$ cat config.mk
export PLATFORM = asap7
export DESIGN_NAME = hd44780_lcd_sequencer
export DESIGN_NICKNAME = d
export VERILOG_FILES = /design/src/rtl/hd44780_lcd_sequencer.sv
export SDC_FILE = /design/constraint.sdc
export NUM_CORES = 1
export LEC_CHECK = 0
export CORE_MARGIN = 1
export CORE_UTILIZATION = 35
export CORNER = BC
export CTS_CLUSTER_DIAMETER = 25
export DETAILED_ROUTE_END_ITERATION = 7
export DONT_BUFFER_PORTS = 1
export GPL_TIMING_DRIVEN = 0
export MAX_ROUTING_LAYER = M5
export PLACE_DENSITY = 0.56
export SYNTH_ARGS = -nofsm -noshare
export SYNTH_HDL_FRONTEND = slang
export SYNTH_SLANG_ARGS = --single-unit
export TNS_END_PERCENT = 5
$ cat constraint.sdc
# times in ps, capacitances in fF
create_clock -name CLK_I -period 570 [get_ports CLK_I]
set_input_delay 57 -clock CLK_I [delete_from_list [all_inputs] [get_ports CLK_I]]
set_output_delay 57 -clock CLK_I [all_outputs]
set_load 5 [all_outputs]
$ cat src/rtl/hd44780_lcd_sequencer.sv
// HD44780 command/data sequencer: runs the 4-bit power-on init, then splits host
// bytes into two nybble transfers and enforces each command's execution delay.
module hd44780_lcd_sequencer #(
  parameter int TIMER_BITS    = 23,
  parameter int DELAY_POWERUP = 4800000,
  parameter int DELAY_4P1MS   = 196800,
  parameter int DELAY_100US   = 4800,
  parameter int DELAY_53US    = 2544,
  parameter int DELAY_3MS     = 144000
) (
  input  logic       CLK_I,
  input  logic       RST_I,
  input  logic       STB_I,
  input  logic [7:0] DAT_I,
  input  logic       RS_I,
  output logic       ACK_O,
  output logic       busy_o,
  output logic       ready_o,
  output logic       nyb_stb_o,
  output logic [3:0] nyb_o,
  output logic       nyb_rs_o,
  input  logic       nyb_done_i
);

  localparam logic [3:0] PWR_WAIT  = 4'd0;
  localparam logic [3:0] INIT_STEP = 4'd1;
  localparam logic [3:0] IDLE      = 4'd2;
  localparam logic [3:0] SEND_HI   = 4'd3;
  localparam logic [3:0] WAIT_HI   = 4'd4;
  localparam logic [3:0] SEND_LO   = 4'd5;
  localparam logic [3:0] WAIT_LO   = 4'd6;
  localparam logic [3:0] POST_DLY  = 4'd7;
  localparam logic [3:0] DONE      = 4'd8;

  localparam logic [TIMER_BITS-1:0] LOAD_PWR  = TIMER_BITS'(DELAY_POWERUP);
  localparam logic [TIMER_BITS-1:0] LOAD_4P1  = TIMER_BITS'(DELAY_4P1MS - 1);
  localparam logic [TIMER_BITS-1:0] LOAD_100  = TIMER_BITS'(DELAY_100US - 1);
  localparam logic [TIMER_BITS-1:0] LOAD_53   = TIMER_BITS'(DELAY_53US - 1);
  localparam logic [TIMER_BITS-1:0] LOAD_3MS  = TIMER_BITS'(DELAY_3MS - 1);
  localparam logic [TIMER_BITS-1:0] ONE       = TIMER_BITS'(1);

  logic [3:0]            state;
  logic [TIMER_BITS-1:0] cnt;
  logic [7:0]            dat;
  logic                  rs;
  logic                  lo_phase;
  logic                  single;
  logic [2:0]            item;
  logic                  ready;

  // Init single nybbles ride the byte path as {nyb,4'h0} with only the high half sent.
  function automatic logic [8:0] init_item(input logic [2:0] i);
    case (i)
      3'd0, 3'd1, 3'd2: init_item = 9'h130;
      3'd3:             init_item = 9'h120;
      3'd4:             init_item = 9'h028;
      3'd5:             init_item = 9'h00C;
      3'd6:             init_item = 9'h001;
      default:          init_item = 9'h006;
    endcase
  endfunction

  function automatic logic [TIMER_BITS-1:0] single_dly(input logic [2:0] i);
    case (i)
      3'd0:    single_dly = LOAD_4P1;
      3'd1:    single_dly = LOAD_100;
      default: single_dly = LOAD_53;
    endcase
  endfunction

  logic [TIMER_BITS-1:0] byte_dly;
  always_comb begin
    byte_dly = LOAD_53;
    if (!rs && (dat == 8'h01 || dat == 8'h02 || dat == 8'h03))
      byte_dly = LOAD_3MS;
  end

  always_ff @(posedge CLK_I or negedge RST_I) begin
    if (!RST_I) begin
      state    <= PWR_WAIT;
      cnt      <= LOAD_PWR;
      dat      <= '0;
      rs       <= 1'b0;
      lo_phase <= 1'b0;
      single   <= 1'b0;
      item     <= '0;
      ready    <= 1'b0;
    end else begin
      case (state)
        PWR_WAIT: begin
          if (cnt == '0) begin
            {single, dat} <= init_item(3'd0);
            rs       <= 1'b0;
            lo_phase <= 1'b0;
            item     <= '0;
            state    <= INIT_STEP;
          end else begin
            cnt <= cnt - ONE;
          end
        end
        INIT_STEP: state <= WAIT_HI;
        IDLE, DONE: begin
          if (STB_I) begin
            dat      <= DAT_I;
            rs       <= RS_I;
            single   <= 1'b0;
            lo_phase <= 1'b0;
            state    <= SEND_HI;
          end else begin
            state <= IDLE;
          end
        end
        SEND_HI: state <= WAIT_HI;
        WAIT_HI: begin
          if (nyb_done_i) begin
            if (single) begin
              cnt   <= single_dly(item);
              state <= POST_DLY;
            end else begin
              lo_phase <= 1'b1;
              state    <= SEND_LO;
            end
          end
        end
        SEND_LO: state <= WAIT_LO;
        WAIT_LO: begin
          if (nyb_done_i) begin
            cnt   <= byte_dly;
            state <= POST_DLY;
          end
        end
        POST_DLY: begin
          if (cnt != '0) begin
            cnt <= cnt - ONE;
          end else if (ready) begin
            state <= DONE;
          end else if (item == 3'd7) begin
            ready <= 1'b1;
            state <= IDLE;
          end else begin
            item          <= item + 3'd1;
            {single, dat} <= init_item(item + 3'd1);
            lo_phase      <= 1'b0;
            state         <= INIT_STEP;
          end
        end
        default: state <= PWR_WAIT;
      endcase
    end
  end

  assign nyb_stb_o = (state == INIT_STEP) || (state == SEND_HI) || (state == SEND_LO);
  assign nyb_o     = lo_phase ? dat[3:0] : dat[7:4];
  assign nyb_rs_o  = rs;
  assign ACK_O     = (state == DONE);
  assign busy_o    = (state != IDLE) && (state != DONE);
  assign ready_o   = ready;

endmodule

==> results.toml <==
[finish]
final_layout_size_suffix_gt1_share_pct = 26.58
syn_to_final_growth_pct = 11.78
final_area_um2 = 46.90
final_core_util_pct = 39.81
layoutNonFillerInstCount = 445
n_antenna_cell = 0
nNetsFinal = 377

[global_routing]
gr-usage-m4_pct = 1.675
grt_usage_pct = 8.812
grt.m2_usage_pct = 16.15
grt_pass1_wl_mm = 1.441
grt.busiest_layer = "M2"
gr-total-overflow = 0
grt_pass1_vias = 2754
grt_use_m3_pct = 13.48
grt_max_degree = 43

[yosys]
yosysSeqAreaShare_pct = 37.94
synth_top_cell_area_share_pct = 37.94
synth_top_flop_cell = "DFFASRHQNx1"
synthTopCellsByArea = "DFFASRHQNx1 38%, AO21x1 6.9%, OA21x2 6.3%, AND3x1 4.8%, AOI21x1 4.4%"
syn_area_per_cell_um2 = 0.1332
synth_cells = 315
syn_area_um2 = 41.96
ys_seq_elements = 42
ys_async_sr_fraction_pct = 100.0
yosys_warnings = 1
yosysUniqueCellTypes = 36
yosysTopAreaCell = "DFFASRHQNx1"

[critical_path]
cp.arrival_ps = 199
startpoint = "state[1]"
critical_path_class = "reg2out"
end_kind = "output pin"
r2r-start = "state[1]"
critPathMaxFanout = 10
cp-start-kind = "flip-flop"
cp.required_ps = 513

[worst_hold_path]
min_from = "RS_I"
hp-class = "in2reg"

[power]
finalPower_uw = 681.0
p_leak_nw = 24.20
power_density_nw_per_um2 = 14520
ir_worst_vdd_mv = 5.527

[placement]
dpl_worst_slack_ps = 323.4
dp_hpwl_um = 661.6
io_buffers = 0
place_area_um2 = 46.09
dpl.cell_count = 436
gp_congestion = 0.5623

[run_status]
run_status = "finished clean"

[cts]
cts.sinks = 42
h-tree-depth = 2
clock-root-buffer = "BUFx4"
clk_latency_ps = 44
clock_path_buffers = 2
tritoncts = "built"
clk_pin_slew_worst_paths_ps = 20
numCtsBuffers = 5
cts_resized = 0

[die]
coreArea_um2 = 117.8
num_io_pins = 22
die_x_um = 12.95
start_util_pct = 35.62
die_h_um = 12.95
die-area_um2 = 167.7
rows = 40

[sta]
finalHoldViolations = 0
finalCritPeriodShare_pct = 44.89
tightest_slew_ps = 152.4
max_slew_margin_pct = 52.38
rsz0062_at_grt = "false"
hold-worst-slack_ps = 14.59
max_freq_mhz = 3908
final_max_slew_viol_count = 0
final.setup.worst_slack_ps = 314.1
fin_worst_skew_ps = 3.405
finalSetupViolations = 0
finalSetupTns_ps = 0
finalCriticalPeriod_ps = 255.9

[routing]
avgRoutedWirePerCell_um = 2.025
wl_um = 901
firstDrtPassIters = 3
drc = 0
vias = 3060
drt-initial-drc-count = 115
viasPerCell = 6.876
detail-route-antenna-nets = 0

[flow_run]
drv_cap = 0
-- where the power goes --
part / switching [mW] / total (mW) / internal (mW)
clock: 0.0391 / 0.0644 / 0.0254
combinational: 0.243 / 0.437 / 0.194
sequential: 0.0334 / 0.179 / 0.146
total: 0.316 / 0.681 / 0.365
-- synthesized netlist by cell type, types with 6 or more instances --
master,instances
AND2x2,13
AND3x1,23
AND4x1,13
AO21x1,33
AO32x1,6
AOI21x1,16
BUFx2,12
BUFx6f,6
DFFASRHQNx1,42
INVx1,30
NAND2x1,12
NOR2x1,14
OA21x2,26
OAI21x1,14
OR2x2,7
OR3x1,6
-- final timing paths --
check | depth (start not counted) | slack (ps) | endpoint
hold / removal | 1 | 15 | nyb_rs_o
setup / recovery | 4 | 314 | busy_o
hold reg to reg | 1 | 42 | dat[4]
max in group asynchronous | 1 | 468 | cnt[9]
min in group asynchronous | 1 | 40 | state[2]
setup reg to reg | 8 | 320 | dat[2]
-- cells by family (layout without fill, tap and decap cells) --
group / after synthesis / count (layout) / share of synthesized area [%]
flip-flops: 42 / 42 / 37.94
AO/OA/AOI/OAI: 109 / 109 / 27.97
XOR/XNOR: 2 / 2 / 0.7644
buffers and inverters: 56 / 65 / 8.756
other: 1 / 42 / 0.1042
AND/OR/NAND/NOR: 105 / 105 / 24.46
-- per-layer routing --
layer  vias to the layer above  routed length, um
M7                           -                  0
M5                           0                 23
M4                          23                 62
M3                         121                445
M6                           0                  0
M2                        1744                369
M1                        1172                  -
-- critical path, stage by stage (launching register included) --
cell	delay [ps]
DFFASRHQNx1	53
BUFx3	26
XOR2x2	26
AND3x1	23
INVx1	25
-- registers in the layout (all words and copies together) (netlist names) --
register	flops
cnt	23
state	4
single	1
lo_phase	1
nyb_rs_o	1
dat	8
ready_o	1
item	3
-- layout by cell type (no fill, tap or decap), types with 6 or more instances in the layout --
| cell | netlist | layout |
|---|---|---|
| INVx1 | 30 | 30 |
| AND2x2 | 13 | 13 |
| AOI21x1 | 16 | 16 |
| DFFASRHQNx1 | 42 | 42 |
| TIEHIx1 | 1 | 42 |
| OR2x2 | 7 | 7 |
| OAI21x1 | 14 | 14 |
| OR3x1 | 6 | 6 |
| AND4x1 | 13 | 13 |
| NOR2x1 | 14 | 14 |
| OA21x2 | 26 | 26 |
| NAND2x1 | 12 | 12 |
| BUFx2 | 12 | 14 |
| BUFx6f | 6 | 6 |
| AO32x1 | 6 | 6 |
| AND3x1 | 23 | 23 |
| AO21x1 | 33 | 33 |
-- repair_timing --
item                      in CTS  in global routing
hold endpoints to repair      42                  0
setup buffers                  0                  0
hold buffers                   1                  0
-- final cells by class --
class,count,area [um2]
clock inverters,2,0.1604
plain buffers,23,2.187
repair buffers,1,0.07290
clock buffers,6,0.5832
inverters,33,1.487
well taps,80,2.333
fillers,600,70.90
multi-input cells,216,22.32
tie cells,42,1.837
flip-flops and latches,42,15.92
Power figures use the tool's default switching activity.
